### config.mk
export PLATFORM = ihp-sg13g2
export DESIGN_NAME = vmem_seq_ctrl_flat
export DESIGN_NICKNAME = d
export VERILOG_FILES = /design/src/rtl/vmem_seq_ctrl_if.sv /design/src/rtl/vmem_seq_ctrl.sv /design/src/flat_wrapper.sv
export SDC_FILE = /design/constraint.sdc
export NUM_CORES = 1
export LEC_CHECK = 0
export CAP_MARGIN = 20
export CORE_MARGIN = 30
export CORE_UTILIZATION = 65
export CTS_CLUSTER_SIZE = 8
export DETAILED_ROUTE_END_ITERATION = 7
export DONT_BUFFER_PORTS = 1
export GPL_ROUTABILITY_DRIVEN = 0
export PLACE_DENSITY = 0.85
export SLEW_MARGIN = 10
export SYNTH_ARGS = -nofsm -noshare
export SYNTH_HDL_FRONTEND = slang
export SYNTH_SLANG_ARGS = --single-unit
export TNS_END_PERCENT = 50
### constraint.sdc
create_clock -name clk -period 2.4 [get_ports clk]
set_input_delay 0.48 -clock clk [delete_from_list [all_inputs] [get_ports clk]]
set_output_delay 0.48 -clock clk [all_outputs]
set_load 0.005 [all_outputs]
### src/rtl/vmem_seq_ctrl_if.sv
// Signal bundle between the EX/MEM register, the vector memory sequencer and the data-memory port.
// The sequencer takes the slave view; the pipeline/memory side takes the master view.
interface vmem_seq_ctrl_if #(
    parameter int unsigned XLEN  = 32,
    parameter int unsigned NELEM = 4
);
    localparam int unsigned VlW = (NELEM > 1) ? $clog2(NELEM) : 1;

    logic                    ex_vmem_valid;
    logic                    ex_memwrite;
    logic [VlW-1:0]          ex_VL;
    logic [XLEN-1:0]         ex_addr;
    logic [NELEM*XLEN-1:0]   ex_vwdata;
    logic                    mem_ack;
    logic [XLEN-1:0]         mem_rdata;
    logic                    stall;
    logic                    mem_req;
    logic                    mem_we;
    logic [XLEN-1:0]         mem_addr;
    logic [XLEN-1:0]         mem_wdata;
    logic [NELEM*XLEN-1:0]   vrdata_out;
    logic                    vdone;

    modport master (
        output ex_vmem_valid, ex_memwrite, ex_VL, ex_addr, ex_vwdata, mem_ack, mem_rdata,
        input  stall, mem_req, mem_we, mem_addr, mem_wdata, vrdata_out, vdone
    );

    modport slave (
        input  ex_vmem_valid, ex_memwrite, ex_VL, ex_addr, ex_vwdata, mem_ack, mem_rdata,
        output stall, mem_req, mem_we, mem_addr, mem_wdata, vrdata_out, vdone
    );
endinterface

### src/rtl/vmem_seq_ctrl.sv
// Splits a vector load/store held in EX/MEM into VL+1 single-word memory requests,
// stalling the front of the pipeline and gathering load data into a packed vector.
module vmem_seq_ctrl #(
    parameter int unsigned XLEN       = 32,
    parameter int unsigned NELEM      = 4,
    parameter int unsigned ELEM_BYTES = 4
) (
    input logic             clk,
    input logic             reset,
    vmem_seq_ctrl_if.slave  bus
);
    localparam int unsigned IdxW = (NELEM > 1) ? $clog2(NELEM) : 1;

    typedef enum logic [1:0] {StIdle, StReq, StDone} state_e;

    state_e                 state_q, state_d;
    logic [IdxW-1:0]        idx_q, idx_d;
    logic [IdxW-1:0]        last_q, last_d;
    logic [IdxW-1:0]        idx_inc;
    logic                   is_store_q, is_store_d;
    logic [XLEN-1:0]        base_q, base_d;
    logic [XLEN-1:0]        addr_q, addr_d;
    logic [XLEN-1:0]        wdata_q, wdata_d;
    logic [NELEM*XLEN-1:0]  vw_q, vw_d;
    logic [NELEM*XLEN-1:0]  vr_q, vr_d;

    always_comb begin
        state_d    = state_q;
        idx_d      = idx_q;
        last_d     = last_q;
        is_store_d = is_store_q;
        base_d     = base_q;
        addr_d     = addr_q;
        wdata_d    = wdata_q;
        vw_d       = vw_q;
        vr_d       = vr_q;
        idx_inc    = idx_q + 1'b1;
        bus.stall  = 1'b0;

        unique case (state_q)
            StIdle: begin
                // Hold the op in EX/MEM on the same edge it is accepted.
                bus.stall = bus.ex_vmem_valid;
                if (bus.ex_vmem_valid) begin
                    base_d     = bus.ex_addr;
                    is_store_d = bus.ex_memwrite;
                    last_d     = bus.ex_VL;
                    vw_d       = bus.ex_vwdata;
                    idx_d      = '0;
                    addr_d     = bus.ex_addr;
                    wdata_d    = bus.ex_vwdata[XLEN-1:0];
                    state_d    = StReq;
                end
            end
            StReq: begin
                bus.stall = 1'b1;
                if (bus.mem_ack) begin
                    if (!is_store_q) begin
                        vr_d[int'(idx_q)*XLEN +: XLEN] = bus.mem_rdata;
                    end
                    if (idx_q == last_q) begin
                        state_d = StDone;
                    end else begin
                        idx_d   = idx_inc;
                        addr_d  = base_q + XLEN'(ELEM_BYTES) * XLEN'(idx_inc);
                        wdata_d = vw_q[int'(idx_inc)*XLEN +: XLEN];
                    end
                end
            end
            StDone: begin
                // Pipeline advances on this edge; a still-asserted valid is the old op.
                state_d = StIdle;
            end
            default: state_d = StIdle;
        endcase
    end

    always_ff @(posedge clk) begin
        if (reset) begin
            state_q    <= StIdle;
            idx_q      <= '0;
            last_q     <= '0;
            is_store_q <= 1'b0;
            base_q     <= '0;
            addr_q     <= '0;
            wdata_q    <= '0;
            vw_q       <= '0;
            vr_q       <= '0;
        end else begin
            state_q    <= state_d;
            idx_q      <= idx_d;
            last_q     <= last_d;
            is_store_q <= is_store_d;
            base_q     <= base_d;
            addr_q     <= addr_d;
            wdata_q    <= wdata_d;
            vw_q       <= vw_d;
            vr_q       <= vr_d;
        end
    end

    assign bus.mem_req    = (state_q == StReq);
    assign bus.mem_we     = (state_q == StReq) && is_store_q;
    assign bus.mem_addr   = addr_q;
    assign bus.mem_wdata  = wdata_q;
    assign bus.vrdata_out = vr_q;
    assign bus.vdone      = (state_q == StDone);
endmodule

### src/flat_wrapper.sv
// flat-port wrapper written by rule: the top's interface ports become plain ports
module vmem_seq_ctrl_flat 
#(
    parameter int unsigned XLEN       = 32,
    parameter int unsigned NELEM      = 4,
    parameter int unsigned ELEM_BYTES = 4
)
  (clk, reset, bus_ex_vmem_valid, bus_ex_memwrite, bus_ex_VL, bus_ex_addr, bus_ex_vwdata, bus_mem_ack, bus_mem_rdata, bus_stall, bus_mem_req, bus_mem_we, bus_mem_addr, bus_mem_wdata, bus_vrdata_out, bus_vdone);
  vmem_seq_ctrl_if #(.XLEN(XLEN), .NELEM(NELEM)) bus_i ();
  input logic clk;
  input logic reset;
  input wire logic [$bits(bus_i.ex_vmem_valid)-1:0] bus_ex_vmem_valid;
  input wire logic [$bits(bus_i.ex_memwrite)-1:0] bus_ex_memwrite;
  input wire logic [$bits(bus_i.ex_VL)-1:0] bus_ex_VL;
  input wire logic [$bits(bus_i.ex_addr)-1:0] bus_ex_addr;
  input wire logic [$bits(bus_i.ex_vwdata)-1:0] bus_ex_vwdata;
  input wire logic [$bits(bus_i.mem_ack)-1:0] bus_mem_ack;
  input wire logic [$bits(bus_i.mem_rdata)-1:0] bus_mem_rdata;
  output wire logic [$bits(bus_i.stall)-1:0] bus_stall;
  output wire logic [$bits(bus_i.mem_req)-1:0] bus_mem_req;
  output wire logic [$bits(bus_i.mem_we)-1:0] bus_mem_we;
  output wire logic [$bits(bus_i.mem_addr)-1:0] bus_mem_addr;
  output wire logic [$bits(bus_i.mem_wdata)-1:0] bus_mem_wdata;
  output wire logic [$bits(bus_i.vrdata_out)-1:0] bus_vrdata_out;
  output wire logic [$bits(bus_i.vdone)-1:0] bus_vdone;
  assign bus_i.ex_vmem_valid = bus_ex_vmem_valid;
  assign bus_i.ex_memwrite = bus_ex_memwrite;
  assign bus_i.ex_VL = bus_ex_VL;
  assign bus_i.ex_addr = bus_ex_addr;
  assign bus_i.ex_vwdata = bus_ex_vwdata;
  assign bus_i.mem_ack = bus_mem_ack;
  assign bus_i.mem_rdata = bus_mem_rdata;
  assign bus_stall = bus_i.stall;
  assign bus_mem_req = bus_i.mem_req;
  assign bus_mem_we = bus_i.mem_we;
  assign bus_mem_addr = bus_i.mem_addr;
  assign bus_mem_wdata = bus_i.mem_wdata;
  assign bus_vrdata_out = bus_i.vrdata_out;
  assign bus_vdone = bus_i.vdone;
  vmem_seq_ctrl #(.XLEN(XLEN), .NELEM(NELEM), .ELEM_BYTES(ELEM_BYTES)) u_core (.clk(clk), .reset(reset), .bus(bus_i));
endmodule
==> After elaboration in Yosys (flattened, before gate mapping) <==
Cells that the tools add are included.
{ "totals": {"reg_bits": 359, "inputBits": 199, "wordCells": 48} }
{ "classes": {"n_shift": 3, "n_addsub": 3, "bitwise_logic": 1, "n_mux": 18, "eq_ne": 7, "reduce_logical": 7} }
{ "op_table": {"columns": ["cell", "n"], "rows": [
  ["$mux W32", 6],
  ["$bwmux W128", 1],
  ["$pmux W32 S2", 2],
  ["$shift A32 B34 Y128 const A", 1],
  ["$shiftx A128 B8 Y32", 1],
  ["$shiftx A32 B34 Y128", 1],
  ["$neg A7 Y34", 1],
  ["$add A32 B4 Y32", 1],
  ["$mux W2", 6],
  ["$pmux W2 S2", 2],
  ["$ne A2 B2 Y1 const B", 3],
  ["$reduce_and A3 Y1", 2],
  ["$reduce_and A4 Y1", 1],
  ["$add A2 B1 Y2 const B", 1],
  ["$eq A2 B1 Y1 const B", 1],
  ["$eq A2 B2 Y1", 1],
  ["$eq A2 B2 Y1 const B", 1],
  ["$logic_not A2 Y1", 1],
  ["$ne A2 B1 Y1 const B", 1],
  ["$pmux W1 S2", 1],
  ["$reduce_and A2 Y1", 1],
  ["$reduce_bool A2 Y1", 1],
  ["$logic_and A1 B1 Y1", 1],
  ["$not A1 Y1", 1]
]} }

==> Depth between registers and ports, before layout <==
Gate-level depths: netlist of the first run.
{ "logic_depth": {"depth_word": 5, "mapped_depth": 10, "ltp_nobuf": 6} }

==> Worst setup path before layout of the first run <==
No wires, ideal clock.
{ "synth_timing": {"path_type": "input-to-reg", "startpoint": "input port bus_ex_vmem_valid", "endpoint": "register u_core.addr_q[18] (netlist: u_core.bus.mem_addr[18])", "arrival_ps": 1311, "path_slack_ps": 961, "required_ps": 2272, "stages": 10, "path_cell_list": "nor2b_1 > nor2b_1 > buf_1 > nor2_1 > buf_2 > buf_2 > buf_2 > nor2_1 > o21ai_1 > o21ai_1"} }
{ "synth_via": {"elab_chain_len": 2} }
{ "synth_lines": {"columns": ["item", "line", "rtl"], "rows": [
  ["from (decl)", "flat_wrapper.sv:12", "input wire logic [$bits(bus_i.ex_vmem_valid)-1:0] bus_ex_vmem_valid;"],
  ["$ne A2 B2 Y1 (no line)", null, null],
  ["$reduce_and A4 Y1 (no line)", null, null],
  ["to (signal assigned)", "vmem_seq_ctrl.sv:95", "addr_q <= addr_d;"],
  ["to (decl)", "vmem_seq_ctrl.sv:22", "logic [XLEN-1:0] addr_q, addr_d;"]
]} }
Every way passes these cells.
A chain may end at the register's enable or synchronous reset.

==> Worst setup path after layout of the first run <==
{ "layout_timing": {"startpoint": "register u_core.idx_q[1]", "endpoint": "register u_core.wdata_q[22] (netlist: u_core.bus.mem_wdata[22])"} }
{ "layout_via": {"elab_chain_len": 5, "elab_cells_between_ends": 8, "classes_between": "add/sub (1); eq/ne (2); shift (1); mux (3); reduce/logical (1)"} }
{ "layout_lines": {"columns": ["item", "line", "rtl"], "rows": [
  ["from (decl)", "vmem_seq_ctrl.sv:17", "logic [IdxW-1:0] idx_q, idx_d;"],
  ["from (signal assigned)", "vmem_seq_ctrl.sv:91", "idx_q <= idx_d;"],
  ["$add A2 B1 Y2", "vmem_seq_ctrl.sv:37", "idx_inc = idx_q + 1'b1;"],
  ["$shiftx A128 B8 Y32", "vmem_seq_ctrl.sv:66", "wdata_d = vw_q[int'(idx_inc)*XLEN +: XLEN];"],
  ["$mux W32", "vmem_seq_ctrl.sv:61", "if (idx_q == last_q) begin"],
  ["$mux W32", "vmem_seq_ctrl.sv:57", "if (bus.mem_ack) begin"],
  ["$pmux W32 S2", "vmem_seq_ctrl.sv:40", "unique case (state_q)"],
  ["to (signal assigned)", "vmem_seq_ctrl.sv:96", "wdata_q <= wdata_d;"],
  ["to (decl)", "vmem_seq_ctrl.sv:23", "logic [XLEN-1:0] wdata_q, wdata_d;"]
]} }
Parallel ways exist; a longest one is shown, timed or not. The select of a mux whose other input is x is not followed.

==> out/metrics.cfg, run 1 <==
[timing]
finalCritPeriodShare_pct = 78.8
finalHoldViolations = 0
skew_ps = 9.96
setup_tns_ps = 0
rsz0062_at_grt = false
drv_fanout = 0
worst_pin_slew_ps = 650
finalMaxSlewViolations = 0
period_minus_slack_ps = 1890
slew-limit-headroom_pct = 74.1
fmax_mhz = 529
finalSetupViolations = 0
timing.hold.ws_ps = 252
setup_ws_ps = 510

[worst_setup_path]
critPathCaptureType = flop
worst_path_dominant_cell_family = buffers and inverters
required_ps = 2590
cp_slowest_cell = nor2_1
start_kind = flop
critPathMaxFanout = 8
cp.arrival_ps = 2080
critPathBufInv = 3
crit_type = flop to flop
path_cells = xnor2_1, a21oi_2, nor2_1, buf_4, buf_1, buf_1, a21oi_1, nor2_1
critical-path-max-stage-delay_ps = 360

[synthesis]
syn_area_um2 = 31000
yosys_warnings = 1
synth-seq-area-share_pct = 56.8
synth_area_per_cell_um2 = 16.6
ys_ff_latch = 359
synth_top_area_cell = dfrbpq_1
synthTopCellsByArea = dfrbpq_1 (57%), nand2_1 (16%), a21oi_1 (11%)
yosysTopAreaCellShare_pct = 56.8
synthDistinctLibCells = 36
synth_cells = 1859

[power]
p_sw_uw = 2310
finalPower_uw = 14200
p_int_uw = 11900
p_comb_share_pct = 5.0
swShare_pct = 16.3
p_clk_share_pct = 34.4
vdd_ir_drop_max_mv = 10.8
power_leakage_uw = 0.896
powerDensity_nw_per_um2 = 395
p_seq_share_pct = 60.6

[floorplanning]
dieArea_um2 = 77400
initial_utilization_pct = 65.9
die_height_um = 278
core_um2 = 47000
rows = 57
die_w_um = 278
io_pins = 395
nWellTaps = 0

[global_routing]
grt_max_degree = 357
track_usage_pct = 12.2
grt_pass1_vias = 13800
grt_overflow = 0
grt_pass1_wl_um = 108000
antenna_found_initial = 0

[placed_design]
hpwlAfterDp_um = 58200
place_inst = 2216
io_buffers = 0
dpl_worst_slack_ps = 419

[clock_tree]
holdBufCountCts = 0
cts_made_buffers = 54
cts_setup_buffers = 0
cts_root_buf = buf_8
cts_tree = done
clk_pin_slew_ps = 30
insertion_delay_ps = 320
htree_levels = 3
ctsResizeCount = 0
clk_path_buf_depth = 3
clock-sinks = 359

[min_path]
holdCritPathClass = input pin to flop

[finish]
fin_cells = 2274
n_antenna_cell = 0
nets = 2471
syn_to_final_growth_pct = 15.8
drive_gt1_share_pct = 3.43

[route]
dr.pass1.iters = 4
wirelength_um = 74300
drc = 0
wire_per_inst_um = 32.7
via_per_inst = 6.19
vias = 14100
drtIter0Drc = 1029
ant_nets = 0

[job]
cap_violations = 0

[status]
status = finished, final reports clean

-- cell families after synthesis --
logic type | count (synthesis) | synth area share, %
AO/OA/AOI/OAI | 436 | 13.0
XOR/XNOR | 27 | 1.27
buffers and inverters | 176 | 4.40
flip-flops | 359 | 56.8
multiplexers | 36 | 4.17
other | 1 | 0.0234
AND/OR/NAND/NOR | 824 | 20.3
-- registers in the layout, summed over array words and instances, names as in the netlist --
register and count:
u_core.vw_q 128, u_core.bus.mem_wdata 32, u_core.is_store_q 1, u_core.last_q 2, u_core.bus.mem_addr 32, u_core.idx_q 2
u_core.bus.vrdata_out 128, u_core.base_q 32, u_core.state_q 2
-- final timing paths --
kind | endpoint | slack, ps | start | cells after the start
worst min register to register | u_core.vw_q[68] | 300 | u_core.vw_q[68] | 2
worst max-delay path | u_core.bus.mem_wdata[22] | 510 | u_core.idx_q[1] | 8
worst min-delay path | u_core.bus.vrdata_out[66] | 250 | reset | 1
worst max register to register | u_core.bus.mem_wdata[22] | 510 | u_core.idx_q[1] | 8
-- placed cells by master (no fill, tap or decap), types with 2 or more instances in the layout --
cell / instances
and2_1: 16
xnor2_1: 16
dfrbpq_1: 359
a22oi_1: 13
and4_1: 5
a21o_1: 3
nand4_1: 18
mux4_1: 32
or2_1: 10
nor3_1: 7
tiehi: 359
or3_1: 2
buf_16: 48
buf_8: 9
nand3b_1: 2
mux2_1: 4
a21oi_1: 381
buf_2: 11
o21ai_1: 33
buf_1: 144
or2_2: 2
nor2b_1: 6
nand2b_1: 9
inv_1: 19
nor2_1: 54
nor4_2: 3
nand3_1: 7
xor2_1: 11
and3_1: 3
nand2_1: 678
a221oi_1: 5
-- cell usage after synthesis --
master and instances:
a21oi_1 381, and2_1 16, and4_1 5, nand3_1 7
nand2b_1 9, inv_2 1, nor4_2 3, nor3_2 1
nand2_1 678, o21ai_1 33, nand4_1 18, xnor2_1 16
buf_2 30, and3_1 3, or3_1 2, tiehi 1
buf_8 3, mux4_1 32, or2_1 10, a22oi_1 13
inv_1 18, dlygate4sd1_1 1, buf_1 122, a221oi_1 5
buf_4 1, nor2b_1 6, nor3_1 7, or2_2 2
nand3b_1 2, or4_2 1, dfrbpq_1 359, a21oi_2 1
mux2_1 4, xor2_1 11, a21o_1 3, nor2_1 54
-- routing by layer --
layer / track usage [%] / vias to the layer above / routed length (um)
Metal1: - / 6963 / -
Metal2: 30.7 / 6636 / 38600
Metal3: 18.5 / 476 / 32300
Metal4: 0.805 / 0 / 3440
Metal5: 0 / - / 0
-- cell type report --
class / instances / area (um2)
Clock buffer: 57 / 2390
Clock inverter: 1 / 5.44
Fill cell: 1932 / 11100
Inverter: 19 / 105
Multi-Input combinational cell: 1323 / 12000
Sequential cell: 359 / 17600
Tie cell: 359 / 2610
Timing Repair Buffer: 156 / 1160
-- through the flow --
stage	utilization [%]	instance area [um2]
3_5_place_dp	71.2	33500
2_1_floorplan	-	33600
6_report	76.3	35800
5_1_grt	76.3	35800
3_3_place_gp	71.2	33500
4_1_cts	76.3	35800
-- power by group through the flow --
stage          clock network [uW]  logic [uW]  registers (uW)
6_report                     4880         705            8600
5_1_grt                      5080         793            8620
4_1_cts                      4880         688            8600
3_5_place_dp                    0         679            8670
3_3_place_gp                    0         650            8650
2_1_floorplan                   0         561            8590
Note: power is estimated with default switching activity, not from simulation.
==> run 2: changes to the inputs <==
CORE_UTILIZATION = 62   (was 65)
PLACE_DENSITY = 0.82   (was 0.85)
clock period = 1.92 ns   (was 2.4 ns; I/O delays follow)
==> run 2 against run 1 <==
  * Power increased by 25%
  * Die area increased by 3.8%
  * First-iteration DRC count increased by 1.2%
  * Highest routed layer is now Metal5
==> out/metrics.cfg, run 2 (synthesized netlist as in run 1, its figures left out) <==
[global_routing]
antenna_found_initial = 0
track_usage_pct = 11.7
grt_max_degree = 357
grt_pass1_wl_um = 108000
grt_pass1_vias = 14000
grt_overflow = 0

[worst_setup_path]
crit_end = bus_mem_we
r2r_cells = 7
required_ps = 1540
critPathMaxFanout = 8
critPathCaptureType = output pin
start_kind = flop
cp.arrival_ps = 1320
crit_type = flop to output pin
r2r_slack_ps = 290
rr_startpoint = u_core.idx_q[0]
startpoint = u_core.state_q[0]
r2r_end = u_core.bus.mem_wdata[27]

[floorplanning]
dieArea_um2 = 80300
die_w_um = 283
initial_utilization_pct = 62.3
rows = 59
core_um2 = 49700
nWellTaps = 0
die_height_um = 283
io_pins = 395

[clock_tree]
insertion_delay_ps = 320
htree_levels = 3
clk_pin_slew_ps = 30
cts_tree = done
clk_path_buf_depth = 3
cts_setup_buffers = 0
cts_made_buffers = 54
clock-sinks = 359
holdBufCountCts = 0
cts_root_buf = buf_8

[timing]
fmax_mhz = 587
period_minus_slack_ps = 1700
worst_pin_slew_ps = 435
drv_fanout = 0
setup_tns_ps = 0
finalHoldViolations = 0
finalMaxSlewViolations = 0
timing.hold.ws_ps = 163
finalCritPeriodShare_pct = 88.8
finalSetupViolations = 0
rsz0062_at_grt = true
slew-limit-headroom_pct = 82.7
setup_ws_ps = 215
skew_ps = 9.23

[route]
via_per_inst = 6.06
drtIter0Drc = 1041
dr.pass1.iters = 5
vias = 13900
wire_per_inst_um = 32.2
wirelength_um = 74000
drc = 0
ant_nets = 0

[job]
cap_violations = 0

[finish]
final_common_cell = nand2_1
fin_cells = 2296
nets = 2493
layout_common_cells = nand2_1 (678), a21oi_1 (381), dfrbpq_1 (359), tiehi (359), buf_1 (151)
syn_to_final_growth_pct = 16.5
nFillCells = 2154
n_antenna_cell = 0
utilization_pct = 72.6
drive_gt1_share_pct = 4.09

[power]
vdd_ir_drop_max_mv = 8.40
powerDensity_nw_per_um2 = 492
power_leakage_uw = 1.05

[min_path]
holdCritPathClass = input pin to flop

[placed_design]
dpl_worst_slack_ps = 236
io_buffers = 0
hpwlAfterDp_um = 58500
place_inst = 2238

[status]
status = finished, final reports clean

## run 2: where the power goes
| part | internal, uW | switching [uW] |
|---|---|---|
| registers | 10600 | 177 |
| logic | 324 | 578 |
| clock network | 3960 | 2150 |
## run 2: metal layers
metal	track usage, %	vias up	routed length [um]
Metal1	-	7011	-
Metal5	0	-	32
Metal4	0.505	11	3110
Metal2	28.4	6431	37300
Metal3	18.9	466	33600
## run 2: per-stage QoR
| step | instance area [um2] | total power, uW |
|---|---|---|
| after floorplan | 33600 | 11400 |
| after global placement | 33700 | 11700 |
| after detailed placement | 33700 | 11700 |
| after CTS | 36100 | 17700 |
| after global routing | 36100 | 18200 |
| final | 36100 | 17800 |
## run 2: area by class of cell
type	count	area, um2	area share, %
multi-input combinational	1323	12000	33.3
sequential	359	17600	48.8
inverter	19	107	0.297
clock inverter	1	5.44	0.0151
timing repair buffer	178	1380	3.82
clock buffer	57	2390	6.63
tie	359	2610	7.22
## run 2: what timing repair did
action | in CTS | in global routing
endpoints found under the hold margin | 0 | 0
setup endpoints to repair | 0 | 3
resized for setup | 0 | 2
## run 2: worst min path at each step
| stage | startpoint | to | slack, ps | cells past startpoint |
|---|---|---|---|---|
| after floorplan | u_core.vw_q[64] | u_core.vw_q[64] | 280 | 2 |
| after global placement | u_core.vw_q[10] | u_core.vw_q[10] | 280 | 2 |
| after detailed placement | u_core.vw_q[43] | u_core.vw_q[43] | 290 | 2 |
| after CTS | bus_mem_rdata[0] | u_core.bus.vrdata_out[64] | 130 | 2 |
| after global routing | bus_mem_rdata[17] | u_core.bus.vrdata_out[81] | 120 | 2 |
| final | reset | u_core.bus.vrdata_out[97] | 160 | 1 |
## run 2: critical path, cell delays in order, from the launching register on
cell and delay (ps):
dfrbpq_1 240, nand2b_1 260, inv_2 230, buf_1 120, and2_1 150
==> run 3: changes to the inputs <==
MAX_ROUTING_LAYER = Metal4   (was unset)
==> run 3 against run 2 <==
  * Via count down 0.31%
  * Power about the same
  * Final area unchanged
  * Utilization unchanged
  * First-iteration DRC count down 5.3%
  * Setup slack worse by 11 ps
  * Combinational power about the same
  * Cell count unchanged
  * Sequential cell count unchanged
  * Sequential power about the same
  * Count of clock-buffer cells in the layout unchanged
  * Critical path type unchanged
  * Largest cell class unchanged
==> out/metrics.cfg, run 3 (synthesized netlist as in run 1, its figures left out) <==
[route]
ant_nets = 0
wire_per_inst_um = 32.3
via_per_inst = 6.04
vias = 13900
wirelength_um = 74100
drtIter0Drc = 986
dr.pass1.iters = 5
drc = 0
metal3_length_um = 33600
wirelength_metal2_um = 37300
metal4WireLength_um = 3180

[worst_setup_path]
cp.arrival_ps = 1330
critPathMaxFanout = 8
required_ps = 1540
cp_slowest_cell = dfrbpq_1
start_kind = flop
r2r_slack_ps = 300
critPathCaptureType = output pin
path_cells = nand2b_1, buf_2, buf_1, nand2_1
critical-path-max-stage-delay_ps = 240
crit_type = flop to output pin

[global_routing]
grt_max_degree = 357
track_usage_pct = 16.2
grt_pass1_wl_um = 109000
antenna_found_initial = 0
grt_pass1_vias = 14000
grt_overflow = 0

[clock_tree]
ctsResizeCount = 0
holdBufCountCts = 0
cts_setup_buffers = 0
insertion_delay_ps = 320
cts_made_buffers = 54
cts_tree = done
clk_path_buf_depth = 3
clk_pin_slew_ps = 30
cts_root_buf = buf_8
clock-sinks = 359
htree_levels = 3

[timing]
drv_fanout = 0
finalMaxSlewViolations = 0
fmax_mhz = 583
rsz0062_at_grt = true
skew_ps = 9.20
worst_pin_slew_ps = 445
finalHoldViolations = 0
period_minus_slack_ps = 1720
finalCritPeriodShare_pct = 89.3
finalSetupViolations = 0
slew-limit-headroom_pct = 82.2
setup_ws_ps = 205

[finish]
nets = 2493
layout_common_cells = nand2_1 (678), a21oi_1 (381), dfrbpq_1 (359), tiehi (359), buf_1 (151)
n_antenna_cell = 0
utilization_pct = 72.6
drive_gt1_share_pct = 4.09
final_common_cell = nand2_1
nFillCells = 2154
syn_to_final_growth_pct = 16.5
multi_input_area_um2 = 12000
regArea_um2 = 17600

[power]
power_leakage_uw = 1.05
vdd_ir_drop_max_mv = 8.39
powerDensity_nw_per_um2 = 492
finalPower_uw = 17800

[placed_design]
io_buffers = 0
dpl_worst_slack_ps = 236
hpwlAfterDp_um = 58500

[status]
status = finished, final reports clean

[min_path]
holdCritPathClass = input pin to flop

[floorplanning]
initial_utilization_pct = 62.3
rows = 59
core_um2 = 49700
die_height_um = 283
nWellTaps = 0
die_w_um = 283
io_pins = 395
dieArea_um2 = 80300

[job]
cap_violations = 0

[run 3: cell counts in the layout (fill, tap and decap cells not counted)]
Identical to the previous run, type by type.
[run 3: layout make-up]
cell class	instances	area share [%]
clock buffers	57	6.63
multi-input cells	1323	33.3
flip-flops and latches	359	48.8
inverters	19	0.297
repair buffers	178	3.82
tie cells	359	7.22
clock inverters	1	0.0151
[run 3: path summary, 6_finish.rpt]
kind | startpoint | to | cells after the start
min | reset | u_core.bus.vrdata_out[105] | 1
min reg2reg | u_core.vw_q[13] | u_core.vw_q[13] | 2
max reg2reg | u_core.idx_q[0] | u_core.bus.mem_wdata[27] | 7
max | u_core.state_q[1] | bus_stall | 4
[run 3: routing by layer]
metal   share of wire (%)  global-route usage (%)
Metal2                 50                    28.5
Metal3                 45                    18.9
Metal4                4.3                   0.505
Metal5                  0                       -
[run 3: where the power goes]
group | internal [uW] | switching, uW | total [uW]
Clock | 3960 | 2150 | 6110
Sequential | 10600 | 175 | 10700
Combinational | 322 | 577 | 899
Total | 14800 | 2910 | 17800
[run 3: per-stage QoR]
stage | instance area (um2) | hold slack, ps | std cells | TNS [ps]
after floorplan | 33600 | 277 | 2217 | 0
after global routing | 36100 | 118 | 2296 | -2.44
after CTS | 36100 | 132 | 2296 | 0
after global placement | 33700 | 285 | 2238 | 0
after detailed placement | 33700 | 290 | 2238 | 0
final | 36100 | 162 | 2296 | 0
[run 3: worst max-delay path: cells and delay by family, from the launching register on]
kind	cells	cell delay [ps]
buffers and inverters	2	410
and+or+nand+nor	2	370
DFF	1	240
